[config.mk]
export PLATFORM = ihp-sg13g2
export DESIGN_NAME = word_serial_adder_ctrl
export DESIGN_NICKNAME = d
export VERILOG_FILES = /design/src/rtl/word_serial_adder_ctrl.sv
export SDC_FILE = /design/constraint.sdc
export NUM_CORES = 1
export LEC_CHECK = 0
export BUFFER_PORTS_ARGS = -buffer_cell sg13g2_buf_4
export CORE_MARGIN = 20
export CORE_UTILIZATION = 45
export CTS_BUF_LIST = sg13g2_buf_4 sg13g2_buf_8
export DETAILED_ROUTE_END_ITERATION = 16
export PLACE_DENSITY = 0.79
export SLEW_MARGIN = 0
export SYNTH_ARGS = -nofsm -noshare
export SYNTH_HDL_FRONTEND = slang
export SYNTH_SLANG_ARGS = --single-unit
export TNS_END_PERCENT = 30
[constraint.sdc]
create_clock -name clk -period 1.6 [get_ports clk]
set_input_delay 0.24 -clock clk [delete_from_list [all_inputs] [get_ports clk]]
set_output_delay 0.24 -clock clk [all_outputs]
set_load 0.02 [all_outputs]
[src/rtl/word_serial_adder_ctrl.sv]
`default_nettype none
// +-----------------------------------------------------------------------------+
// | Module   : word_serial_adder_ctrl                                           |
// | Purpose  : N*K-bit unsigned adder built from one N-bit chunk adder,         |
// |            one chunk per cycle, with the carry held in a register.          |
// | Revision : 1.0 - initial release                                            |
// +-----------------------------------------------------------------------------+
module word_serial_adder_ctrl #(
    parameter int N = 3,
    parameter int K = 4
) (
    input  logic           clk,
    input  logic           rst_n,
    input  logic           start,
    input  logic [N*K-1:0] a_in,
    input  logic [N*K-1:0] b_in,
    output logic           busy,
    output logic           done,
    output logic [N*K:0]   sum_out
);

    localparam int IDXW = (K > 1) ? $clog2(K) : 1;

    typedef enum logic [1:0] {
        S_IDLE = 2'd0,
        S_RUN  = 2'd1,
        S_DONE = 2'd2
    } state_t;

    state_t           r_state;
    logic [N*K-1:0]   r_a;
    logic [N*K-1:0]   r_b;
    logic [N*K-1:0]   r_work;
    logic [N*K:0]     r_sum;
    logic             r_carry;
    logic [IDXW-1:0]  r_idx;

    logic [N-1:0]     w_ca;
    logic [N-1:0]     w_cb;
    logic [N-1:0]     w_s;
    logic             w_c;
    logic             w_last;
    logic [N*K-1:0]   w_work_next;

    // Chunk select by index compare keeps every slice bound constant.
    always_comb begin
        w_ca = '0;
        w_cb = '0;
        for (int i = 0; i < K; i++) begin
            if (r_idx == IDXW'(i)) begin
                w_ca = r_a[i*N +: N];
                w_cb = r_b[i*N +: N];
            end
        end
    end

    assign {w_c, w_s} = {1'b0, w_ca} + {1'b0, w_cb} + {{N{1'b0}}, r_carry};

    always_comb begin
        w_work_next = r_work;
        for (int i = 0; i < K; i++) begin
            if (r_idx == IDXW'(i)) begin
                w_work_next[i*N +: N] = w_s;
            end
        end
    end

    assign w_last = (r_idx == IDXW'(K - 1));

    always_ff @(posedge clk or negedge rst_n) begin
        if (!rst_n) begin
            r_state <= S_IDLE;
            r_a     <= '0;
            r_b     <= '0;
            r_work  <= '0;
            r_sum   <= '0;
            r_carry <= 1'b0;
            r_idx   <= '0;
        end else begin
            case (r_state)
                S_IDLE: begin
                    if (start) begin
                        r_a     <= a_in;
                        r_b     <= b_in;
                        r_carry <= 1'b0;
                        r_idx   <= '0;
                        r_state <= S_RUN;
                    end
                end
                S_RUN: begin
                    r_work  <= w_work_next;
                    r_carry <= w_c;
                    if (w_last) begin
                        r_sum   <= {w_c, w_work_next};
                        r_idx   <= '0;
                        r_state <= S_DONE;
                    end else begin
                        r_idx   <= r_idx + IDXW'(1);
                    end
                end
                S_DONE: begin
                    r_state <= S_IDLE;
                end
                default: begin
                    r_state <= S_IDLE;
                end
            endcase
        end
    end

    assign busy    = (r_state == S_RUN);
    assign done    = (r_state == S_DONE);
    assign sum_out = r_sum;

endmodule
`default_nettype wire

Yosys cells after proc, flatten, opt, wreduce, memory -nomap -nowiden
Index checks and enable logic that the tools add are counted.

storage, ports and cells
  input bits = 27
  output and inout port bits = 15
  word-level logic and storage cells = 44
  register bits after elaboration = 54

cells by class
  eq/ne operators = 7
  reductions and logical operators = 7
  multiplexer cells = 20
  $add $sub $neg = 3

operator list
  cell                                                                     count
  3-bit two-way mux                                                        12
  2-bit two-way mux                                                        4
  2-bit one-hot mux with 2 select lines                                    2
  2-bit AND reduction                                                      4
  2-bit == test, second input constant                                     3
  3-bit by 3-bit adder with 4-bit output                                   1
  4-bit by 1-bit adder with 4-bit output                                   1
  2-bit by 1-bit == test with 1-bit output, second input constant          2
  2-bit zero test                                                          2
  2-bit by 1-bit adder with 2-bit output, second input constant            1
  2-bit by 1-bit inequality test with 1-bit output, second input constant  1
  2-bit inequality test, second input constant                             1
  1-bit one-hot mux with 2 select lines                                    1
  2-bit nonzero test                                                       1
  1-bit two-way mux                                                        1

Longest topological paths before layout
Gate-level depths: netlist of run 1.

  depth in word-level cells = 8
  gate-level depth with buffers = 7

Least setup slack after synthesis of run 1
No wires, ideal clock.

  path kind = register to register
  start point = register r_idx[0]
  end point = register r_work[4]
  data required time = 1.478 ns
  path slack = 0.447 ns
  stages on the path, launching flop included = 7
  buffers on the path = 1
  setup time = 0.122 ns
  data arrival time = 1.031 ns
  cells stage by stage = dfrbpq_1 buf_16 mux4_1 o21ai_1 nand2_1 xnor2_1 mux2_1

on the way
  cells in the longest elaborated chain, start to end = 8

RTL lines
  element                                 line  text
  from (decl)                             36    logic [IDXW-1:0] r_idx;
  from (signal assigned)                  98    r_idx <= r_idx + IDXW'(1);
  2-bit zero test                         50    if (r_idx == IDXW'(i)) begin
  3-bit two-way mux (4 in a row)          50
  3-bit by 3-bit adder with 4-bit output  57    assign {w_c, w_s} = {1'b0, w_ca} + {1'b0, w_cb} + {{N{1'b0}}, r_carry};
  4-bit by 1-bit adder with 4-bit output  57
  3-bit two-way mux (*)                   62    if (r_idx == IDXW'(i)) begin
  to (signal assigned)                    91    r_work <= w_work_next;
  to (decl)                               33    logic [N*K-1:0] r_work;

Every way passes the cells marked *; elsewhere a longest branch is shown, timed or not.
A chain may end at the register's enable or synchronous reset.

Final worst setup path of run 1
Ends and elaborated chain as after synthesis.

==> impl_results.md, run 1 <==
* Outcome: completed
* Complex-gate fraction of the synthesized area at 0.0389
* CTS tree: done
* DP Area at about 4700 sq um
* Worst-Margin Slew at 248 ps
* DRT iter0 DRCs at 61
* Register area at 2500 sq um
* Period utilization at 0.847
* Synth Net Count at 184
* FP Rows at 24
* Routed len/inst at 27.2 um
* Highest clock rate at 738 MHz
* CTS root buf: buf_4
* CORE AREA at ~8600 sq um
* CP max-delay cell: mux4_1
* Setup_tns at 0 ps
* CP cell instances: mux4_1 -> o21ai_1 -> nand2_1 -> xnor2_1 -> mux2_1
* Final Skew at 5.21 ps
* Post-route ant nets at 0
* Fin. Hold Viols at 0
* Overall Global Routing Usage at 0.0497
* Number of setup buffers added after CTS at 0
* Detailed Route WL at 6070 um
* Min-delay worst type: primary input to async pin
* Vias at 1318
* Number of global-route vias before repair at ~1500
* Critical path arrival at 1470 ps
* Layout area overhead at 19.1%
* Post-synthesis cell type count at 23
* Avg Inst Size Synth at 25.8 sq um
* DP HPWL at 4900 um
* Initial Util at 0.472
* Slew Limit Fails at 0
* Die Wd at 135 um
* Relative slew slack at 0.901
* Reg clk slew, reported paths at roughly 50 ps
* Max FO, Critical Path at 6
* Design area at 4820 sq um
* Simple-gate share of the synthesized area at 0.0533
* 1st-pass router iterations at 4
* I/O pin cnt at 42
* Register area share after synthesis at 0.617
* Cell Area, Synth at 4050 sq um
* Final #Nets at 247
* Yosys reg bits at 51
* Post-route minimum period at 1350 ps
* CTS buffer count at 9
* Skew-Pair Late Insertion Delay at between 200 and 250 ps
* CTS Hold Bufs at 0
* Global-route wire length before repair at 9650 um
* Num Clock Sinks at 51
* Largest net degree at the start of global routing at 9
* Critical path type: flop to flop
* Yosys warning total at 1
* Multi-input logic area at about 1400 sq um
* RSZ-0062 raised after global routing: false
* Main combinational cell family by area after synthesis: multiplexers
* # Taps at 0
* Grt total ovfl at 0
* Cell area power density at about 1100 nW/um^2
* CP delay by family, top: multiplexers
* Xor/xnor share of the synthesized area at 0.0215
* Maximum VDD drop at 0.0100 V
* H-tree depth at 3
* Die H at 135 um
* Final setup viols at 0
* Post-synthesis cell count at 157
* RD Place Congestion at 0.515
* Share of post-route cells with drive strength above 1 at 0.233
* CP endpoint kind: flop
* Port Buffers at 41
* # Max-Cap Violations at 0
* Multiplexer share of the synthesized area at 0.236
* Ant diodes at 0
* Max-fanout violation count at 0
* Max incr delay on CP at 340 ps
* DRC Markers at 0
* Number of fill cells at 459
* Mean number of vias per cell at 5.91
* Area of the die at 18200 sq um
* Worst path bufs/invs at 0
* Req. time, crit path at 1710 ps
* Initial antenna violation count at 0
* Critical path launch point type: flop
* Post-CTS sizing at 0
* Static leakage at 265 nW
* Clk buf depth at 2
==> stage by stage <==
stage / power, W / utilization / setup WS (ps) / hold WS [ps] / std cells
finish: 0.00510 / 0.562 / 245 / 190 / 223
global route: 0.00539 / 0.562 / 110 / 160 / 223
CTS: 0.00515 / 0.562 / 241 / 177 / 223
detailed placement: 0.00468 / 0.544 / 260 / 277 / 209
global placement: 0.00464 / 0.544 / 297 / 275 / 209
floorplan: 0.00419 / - / 447 / 262 / 157
==> cells in the final DEF (no fill, tap or decap), drive strengths merged <==
master and instances:
mux2 40, nand2b 3, a22oi 2, nor3 2, o21ai 10, nor2 4, nand3 1, nand2 11
and2 2, inv 10, dfrbpq 51, xor2 1, xnor2 5, or2 3, a21o 1, buf 68
mux4 6, a21oi 3
==> logic make-up (layout without fill, tap and decap cells) <==
logic type / after synthesis / in the layout
compound gates: 16 / 16
xor+xnor: 6 / 6
buf+inv: 12 / 78
flops: 51 / 51
mux: 46 / 46
simple gates: 26 / 26
==> metal layers <==
| metal | up-vias | GRT usage | routed length (um) |
|---|---|---|---|
| Metal1 | 732 | - | - |
| Metal2 | 569 | 0.114 | 3110 |
| Metal3 | 17 | 0.0881 | 2900 |
| Metal4 | 0 | 0 | 68 |
| Metal5 | - | 0 | 0 |
==> synthesized netlist by cell type <==
| cell type | count | area, sq um |
|---|---|---|
| a21o_1 | 1 | 12.7 |
| a21oi_1 | 2 | 18.1 |
| a21oi_2 | 1 | 14.5 |
| a22oi_1 | 2 | 21.7 |
| and2_1 | 2 | 18.1 |
| buf_1 | 2 | 14.5 |
| buf_16 | 1 | 45.4 |
| buf_2 | 3 | 27.2 |
| buf_8 | 1 | 23.6 |
| dfrbpq_1 | 51 | 2500 |
| inv_1 | 5 | 27.2 |
| mux2_1 | 40 | 726 |
| mux4_1 | 6 | 229 |
| nand2_1 | 11 | 79.8 |
| nand2b_1 | 3 | 27.2 |
| nand3_1 | 1 | 9.07 |
| nor2_1 | 4 | 29.0 |
| nor3_1 | 1 | 9.07 |
| nor3_2 | 1 | 16.3 |
| o21ai_1 | 10 | 90.7 |
| or2_1 | 3 | 27.2 |
| xnor2_1 | 5 | 72.6 |
| xor2_1 | 1 | 14.5 |
==> power breakdown <==
part	switching, W	total (W)	internal [W]
Sequential	0.000265	0.00287	0.00260
Clock	0.000260	0.000477	0.000216
Combinational	0.000764	0.00176	0.000994
==> cell type report <==
| class | count | share of cell area |
|---|---|---|
| Multi-Input combinational cell | 94 | 0.293 |
| Timing Repair Buffer | 59 | 0.150 |
| Clock buffer | 9 | 0.0271 |
| Inverter | 5 | 0.00564 |
| Sequential cell | 51 | 0.518 |
| Clock inverter | 5 | 0.00564 |
==> flip-flops by register name (all words and copies together) (netlist names) <==
name,cells
sum_out,13
r_idx,2
r_carry,1
r_work,9
r_a,12
r_state,2
r_b,12
==> path summary, 6_finish.rpt <==
| kind | startpoint | cells past startpoint | slack (ps) | to |
|---|---|---|---|---|
| hold reg to reg | r_work[8] | 2 | 290 | r_work[8] |
| setup reg to reg | r_idx[0] | 5 | 250 | r_work[4] |
| hold / removal | rst_n | 1 | 190 | r_a[3] |
| max in group asynchronous | rst_n | 3 | 870 | sum_out[7] |
| min in group clk | b_in[1] | 2 | 200 | r_b[1] |
| setup / recovery | r_idx[0] | 5 | 250 | r_work[4] |
==> worst register-to-register path, stage by stage (launching register included) <==
cell      delay, ps
dfrbpq_1        330
mux4_1          340
o21ai_1         170
nand2_1         100
xnor2_1         170
mux2_1          140
Power figures use the tool's default switching activity.
==> run 2: changes to the inputs <==
--- a/config.mk
+++ b/config.mk
@@ -5,6 +5,7 @@
 export SDC_FILE = /design/constraint.sdc
 export NUM_CORES = 1
 export LEC_CHECK = 0
+export ABC_AREA = 1
 export BUFFER_PORTS_ARGS = -buffer_cell sg13g2_buf_4
 export CORE_MARGIN = 20
 export CORE_UTILIZATION = 45
==> constraint.sdc (replaced) <==
create_clock -name clk -period 1.4 [get_ports clk]
set_input_delay 0.21 -clock clk [delete_from_list [all_inputs] [get_ports clk]]
set_output_delay 0.21 -clock clk [all_outputs]
set_load 0.02 [all_outputs]
==> impl_results.md, run 2 <==
* Share of post-route cells with drive strength above 1 at 0.298 (+0.0653)
* Min-delay worst type: primary input to flop
* Fin. Hold Viols at 0 (unchanged)
* RSZ-0062 raised after global routing: true
* Highest clock rate at 714 MHz (-3.3%)
* Initial Util at 0.472 (about the same)
* Failing checks: negative setup slack
* Most common cell in the netlist: dfrbpq_1
* RD Place Congestion at 0.499 (-3.0%)
* Final Skew at 6.81 ps (+1.59 ps)
* Top cells by area in the synthesized netlist: dfrbpq_1 57%, mux2_1 9.5%, nand2_1 5.1%, a21oi_1 3.5%, nor2_1 3.3%
* Non-filler cells, final at 325 (+46%)
* Vias at 1865 (+42%)
* I/O pin cnt at 42 (unchanged)
* Register area share after synthesis at 0.569 (-0.0479)
* Critical path launch point type: flop
* Post-route minimum period at 1400 ps (+45.6 ps)
* CP max-delay cell: dfrbpq_2
* Max-fanout violation count at 0 (unchanged)
* Grt total ovfl at 0 (unchanged)
* Skew-Pair Late Insertion Delay at 230 ps (about the same)
* Placed Cells at 303 (+45%)
* # Taps at 0 (unchanged)
* Max FO, Critical Path at 6 (unchanged)
* FP Rows at 25 (+4.2%)
* Req. time, crit path at 1500 ps (-210 ps)
* Die H at 139 um (+2.9%)
* Critical path type: flop to flop
* Max incr delay on CP at 240 ps (-100 ps)
* Most frequent cells in the layout: 52 x buf_4, 49 x dfrbpq_1, 28 x buf_1, 25 x inv_1, 25 x nand2_1
* Post-route ant nets at 0 (unchanged)
* Clk buf depth at 2 (unchanged)
* Worst-Margin Slew at 294 ps (+46.1 ps)
* Final setup viols at 1 (+1)
* Post-route setup slack at -0.100 ps (-246 ps)
* Initial antenna violation count at 0 (unchanged)
* Layout area overhead at 23.3%
* Number of flip-flops in the largest register at 13 (unchanged)
* 1st-pass router iterations at 4 (unchanged)
* CTS Hold Bufs at 0 (unchanged)
* Slew Limit Fails at 0 (unchanged)
* Synth Net Count at 266 (+45%)
* Cell taking the most area after synthesis: dfrbpq_1
* Commonest non-fill, non-tap cell in the layout: buf_4
* CP cell instances: nor2_2 -> buf_8 -> nand2_2 -> o21ai_1 -> nor2_2 -> xnor2_1 -> buf_2 -> xor2_1 -> buf_2 -> a21oi_2 -> o21ai_1
* CTS buffer count at 9 (unchanged)
* CTS tree: done
* H-tree depth at 3 (unchanged)
* Critical path arrival at 1500 ps (+30 ps)
* Outcome: complete, but fails checks
* Avg Inst Size Synth at 18.4 sq um (-29%)
* Period utilization at 1.00 (+0.153)
* Area of the die at 19300 sq um (+5.9%)
* Yosys top cell area share at 0.569 (-0.0479)
* Port Buffers at 41 (unchanged)
* DRT iter0 DRCs at 70 (+15%)
* Critical hold path startpoint: a_in[10]
* CORE AREA at 9300 sq um (+8.4%)
* Die Wd at 139 um (+2.9%)
* # Max-Cap Violations at 0 (unchanged)
* Relative slew slack at 0.883 (-0.0184)
* Routed len/inst at 24.2 um (-11%)
* DP HPWL at 6160 um (+26%)
* Ys flop type: dfrbpq_1
* Critical Path Start: r_idx[1]
* Detailed Route WL at 7880 um (+30%)
* Post-synthesis cell count at 239 (+52%)
* Ant diodes at 0 (unchanged)
* Overall Global Routing Usage at 0.0561 (+0.00635)
* Global-route wire length before repair at 12000 um (+25%)
* Yosys reg bits at 51 (unchanged)
* Critical R2R Launch: r_idx[1]
* CP endpoint kind: flop
* Num Clock Sinks at 51 (unchanged)
* Yosys warning total at 1 (unchanged)
* Post-synthesis cell type count at 22 (-4.3%)
* Number of global-route vias before repair at 1943 (+29%)
* Reg clk slew, reported paths at 50 ps (about the same)
* Largest net degree at the start of global routing at 9 (unchanged)
* Cell Area, Synth at 4390 sq um (+8.4%)
* CTS root buf: buf_4
* Final #Nets at 349 (+41%)
* Mean number of vias per cell at 5.74 (-2.9%)
* Commonest cells in the netlist: 51 x dfrbpq_1, 31 x nand2_1, 23 x mux2_1, 20 x inv_1, 20 x nor2_1
* DRC Markers at 0 (unchanged)
run 2: changes by cell type in the layout (fill, tap and decap cells not counted), sizes merged, moves of 8 or more:
cell and change:
a21oi +17, buf +24, inv +16, mux2 -17
nand2 +25, nand3 +13, nor2 +21, nor2b +8
run 2: what timing repair did:
action | 4_1_cts | 5_1_grt
pin swaps | 0 | 8
setup buffers | 0 | 8
gates resized for setup | 5 | 18
endpoints found under the setup margin | 19 | 21
run 2: critical path, delay by kind of cell (launching register included):
family	cells	cell delay (ps)
buffers and inverters	3	350
flip-flops	1	240
XOR/XNOR	2	230
AND/OR/NAND/NOR	3	230
AO/OA/AOI/OAI	3	220
run 2: metal layers:
layer,GRT usage,vias up,wire [um]
Metal1,-,994,-
Metal2,0.146,820,4350
Metal3,0.0856,47,3280
Metal4,0,4,234
Metal5,0,-,11
run 2: through the flow:
stage	hold WS, ps	cell area [sq um]	TNS [ps]	setup WS [ps]	utilization
global route	135	5420	-886	-103	0.583
finish	152	5420	-0.100	-0.100	0.583
detailed placement	294	5100	-484	-66.3	0.549
CTS	141	5270	0	8.12	0.567
global placement	284	5100	-43.5	-15.2	0.549
floorplan	271	4390	0	137	-
run 2: area by class of cell:
type	count	area [sq um]
repair buffers	83	965
inverters	21	127
flip-flops and latches	51	2500
clock inverters	5	27.2
clock buffers	9	131
multi-input cells	156	1670
fillers	496	3880
run 2: logic make-up after synthesis:
| family | Yosys count | share of synthesized area |
|---|---|---|
| and+or+nand+nor | 90 | 0.171 |
| DFF | 51 | 0.569 |
| AOI/OAI and AO/OA | 39 | 0.0855 |
| buffers and inverters | 32 | 0.0669 |
| muxes | 23 | 0.0950 |
| xor gates and xnor gates | 4 | 0.0132 |
run 2: final timing paths:
path,end,slack (ps),depth (start not counted)
worst min register to register,r_b[10],300,2
worst min-delay path,r_a[10],150,3
worst max register to register,sum_out[1],-0.1,11
worst max-delay path,sum_out[1],-0.1,11
max in group asynchronous,sum_out[3],770,3
min in group asynchronous,sum_out[10],160,1
Power of run 2 is left out: the tool's default activity adds up to more than one toggle a clock period on the data nets, which glitch-free logic cannot reach.
==> run 3: changes to the inputs <==
--- a/config.mk
+++ b/config.mk
@@ -6,7 +6,7 @@
 export NUM_CORES = 1
 export LEC_CHECK = 0
 export ABC_AREA = 1
-export BUFFER_PORTS_ARGS = -buffer_cell sg13g2_buf_4
+export BUFFER_PORTS_ARGS = -buffer_cell sg13g2_buf_2
 export CORE_MARGIN = 20
 export CORE_UTILIZATION = 45
 export CTS_BUF_LIST = sg13g2_buf_4 sg13g2_buf_8
==> impl_results.md, run 3 (same netlist as run 2, synthesis figures left out) <==
* Skew-Pair Late Insertion Delay at 230 ps (about the same)
* FP Rows at 25 (unchanged)
* Max FO, Critical Path at 6 (unchanged)
* Number of flip-flops in the largest register at 13 (unchanged)
* CTS buffer count at 9 (unchanged)
* Final #Nets at 338 (-3.2%)
* Initial Util at 0.472 (unchanged)
* Num Clock Sinks at 51 (unchanged)
* Relative slew slack at 0.895 (+0.0120)
* Post-route ant nets at 0 (unchanged)
* Outcome: completed
* Ant diodes at 0 (unchanged)
* Hold Slack at 145 ps (-6.46 ps)
* Final setup viols at 0 (-1)
* Initial antenna violation count at 0 (unchanged)
* Highest clock rate at 749 MHz (+4.9%)
* Critical path launch point type: flop
* Most frequent cells in the layout: 49 x dfrbpq_1, 46 x buf_2, 28 x nand2_1, 25 x inv_1, 24 x buf_1
* Area of the die at 19300 sq um (unchanged)
* Post-route setup slack at 64.9 ps (+65.0 ps)
* Global-route wire length before repair at 11200 um (-6.6%)
* Die Wd at 139 um (unchanged)
* RD Place Congestion at 0.501 (+0.26%)
* Grt total ovfl at 0 (unchanged)
* Detailed Route WL at 7390 um (-6.3%)
* Period utilization at 0.954 (-0.0464)
* Reg clk slew, reported paths at 50 ps (about the same)
* Overall Global Routing Usage at 0.0529 (-0.00323)
* Port Buffers at 41 (unchanged)
* Worst-Margin Slew at 264 ps (-30.1 ps)
* Clk buf depth at 2 (unchanged)
* Mean number of vias per cell at 5.65 (-1.5%)
* Largest net degree at the start of global routing at 9 (unchanged)
* H-tree depth at 3 (unchanged)
* CORE AREA at 9300 sq um (unchanged)
* Critical path type: flop to flop
* Commonest non-fill, non-tap cell in the layout: dfrbpq_1
* CTS root buf: buf_4
* Req. time, crit path at 1510 ps (about the same)
* Final Skew at 7.68 ps (+0.872 ps)
* Post-route minimum period at 1340 ps (-65.0 ps)
* Die H at 139 um (unchanged)
* CP endpoint kind: flop
* DRT iter0 DRCs at 72 (+2.9%)
* Dpl ws at -57.4 ps (+8.83 ps)
* Layout area overhead at 14.9%
* DP HPWL at 5800 um (-5.8%)
* 1st-pass router iterations at 4 (unchanged)
* Routed len/inst at 23.5 um (-3.0%)
* DRC Markers at 0 (unchanged)
* I/O pin cnt at 42 (unchanged)
* # Max-Cap Violations at 0 (unchanged)
* CTS Hold Bufs at 0 (unchanged)
* Vias at 1774 (-4.9%)
* Share of post-route cells with drive strength above 1 at 0.252 (-0.0469)
* Slew Limit Fails at 0 (unchanged)
* Min-delay worst type: primary input to flop
* Fin. Hold Viols at 0 (unchanged)
* Number of global-route vias before repair at 1809 (-6.9%)
* CTS tree: done
* Max-fanout violation count at 0 (unchanged)
* Critical path arrival at 1450 ps (-50 ps)
* # Taps at 0 (unchanged)
==> run 3: cell types whose count changed in the layout (fill, tap and decap cells not counted), sizes merged <==
cell,before,now
buf,92,81
==> run 3: layout make-up <==
| cell class | instances | area, sq um |
|---|---|---|
| Inverter | 21 | 127 |
| Multi-Input combinational cell | 156 | 1620 |
| Timing Repair Buffer | 72 | 639 |
| Fill cell | 533 | 4250 |
| Clock buffer | 9 | 131 |
| Sequential cell | 51 | 2500 |
| Clock inverter | 5 | 27.2 |
==> run 3: path summary, 6_finish.rpt <==
path | depth (start not counted) | slack [ps] | end | from
max | 12 | 60 | r_work[8] | r_idx[1]
min | 3 | 150 | r_a[10] | a_in[10]
max reg2reg | 12 | 60 | r_work[8] | r_idx[1]
min reg2reg | 2 | 300 | sum_out[0] | sum_out[0]
max in group asynchronous | 3 | 750 | sum_out[2] | rst_n
min in group asynchronous | 1 | 210 | r_work[7] | rst_n
==> run 3: timing repair <==
item                                    CTS  global route
gates resized for setup                   3             8
cloned                                    0             0
setup buffers                             0             2
endpoints found under the setup margin    8            17
endpoints found under the hold margin     0             0
pin swaps                                 0             2
==> run 3: critical path: stages, from the launching register on <==
cell and delay (ps):
dfrbpq_2 250, nor2_2 120, buf_8 110, nand2_1 50, o21ai_1 60, nor2_2 70
xnor2_1 150, nor2_1 90, nor2b_2 80, nand2_2 80, nand3_1 70, nand3_1 70
nand2_1 50
==> run 3: stage by stage <==
| stage | std cells | TNS [ps] | instance area (sq um) | utilization |
|---|---|---|---|---|
| after floorplan | 239 | 0 | 4390 | - |
| after global placement | 298 | 0 | 4820 | 0.518 |
| after detailed placement | 298 | -186 | 4820 | 0.518 |
| after CTS | 312 | 0 | 4980 | 0.536 |
| after global routing | 314 | -15.2 | 5050 | 0.543 |
| final | 314 | 0 | 5050 | 0.543 |
==> run 3: layer usage <==
layer / vias up / wire length [um] / GRT usage
Metal5: - / 0 / 0
Metal4: 0 / 90 / 0
Metal3: 24 / 3230 / 0.0836
Metal2: 775 / 4070 / 0.134
Metal1: 975 / - / -
Power of run 3 is left out for the same reason.
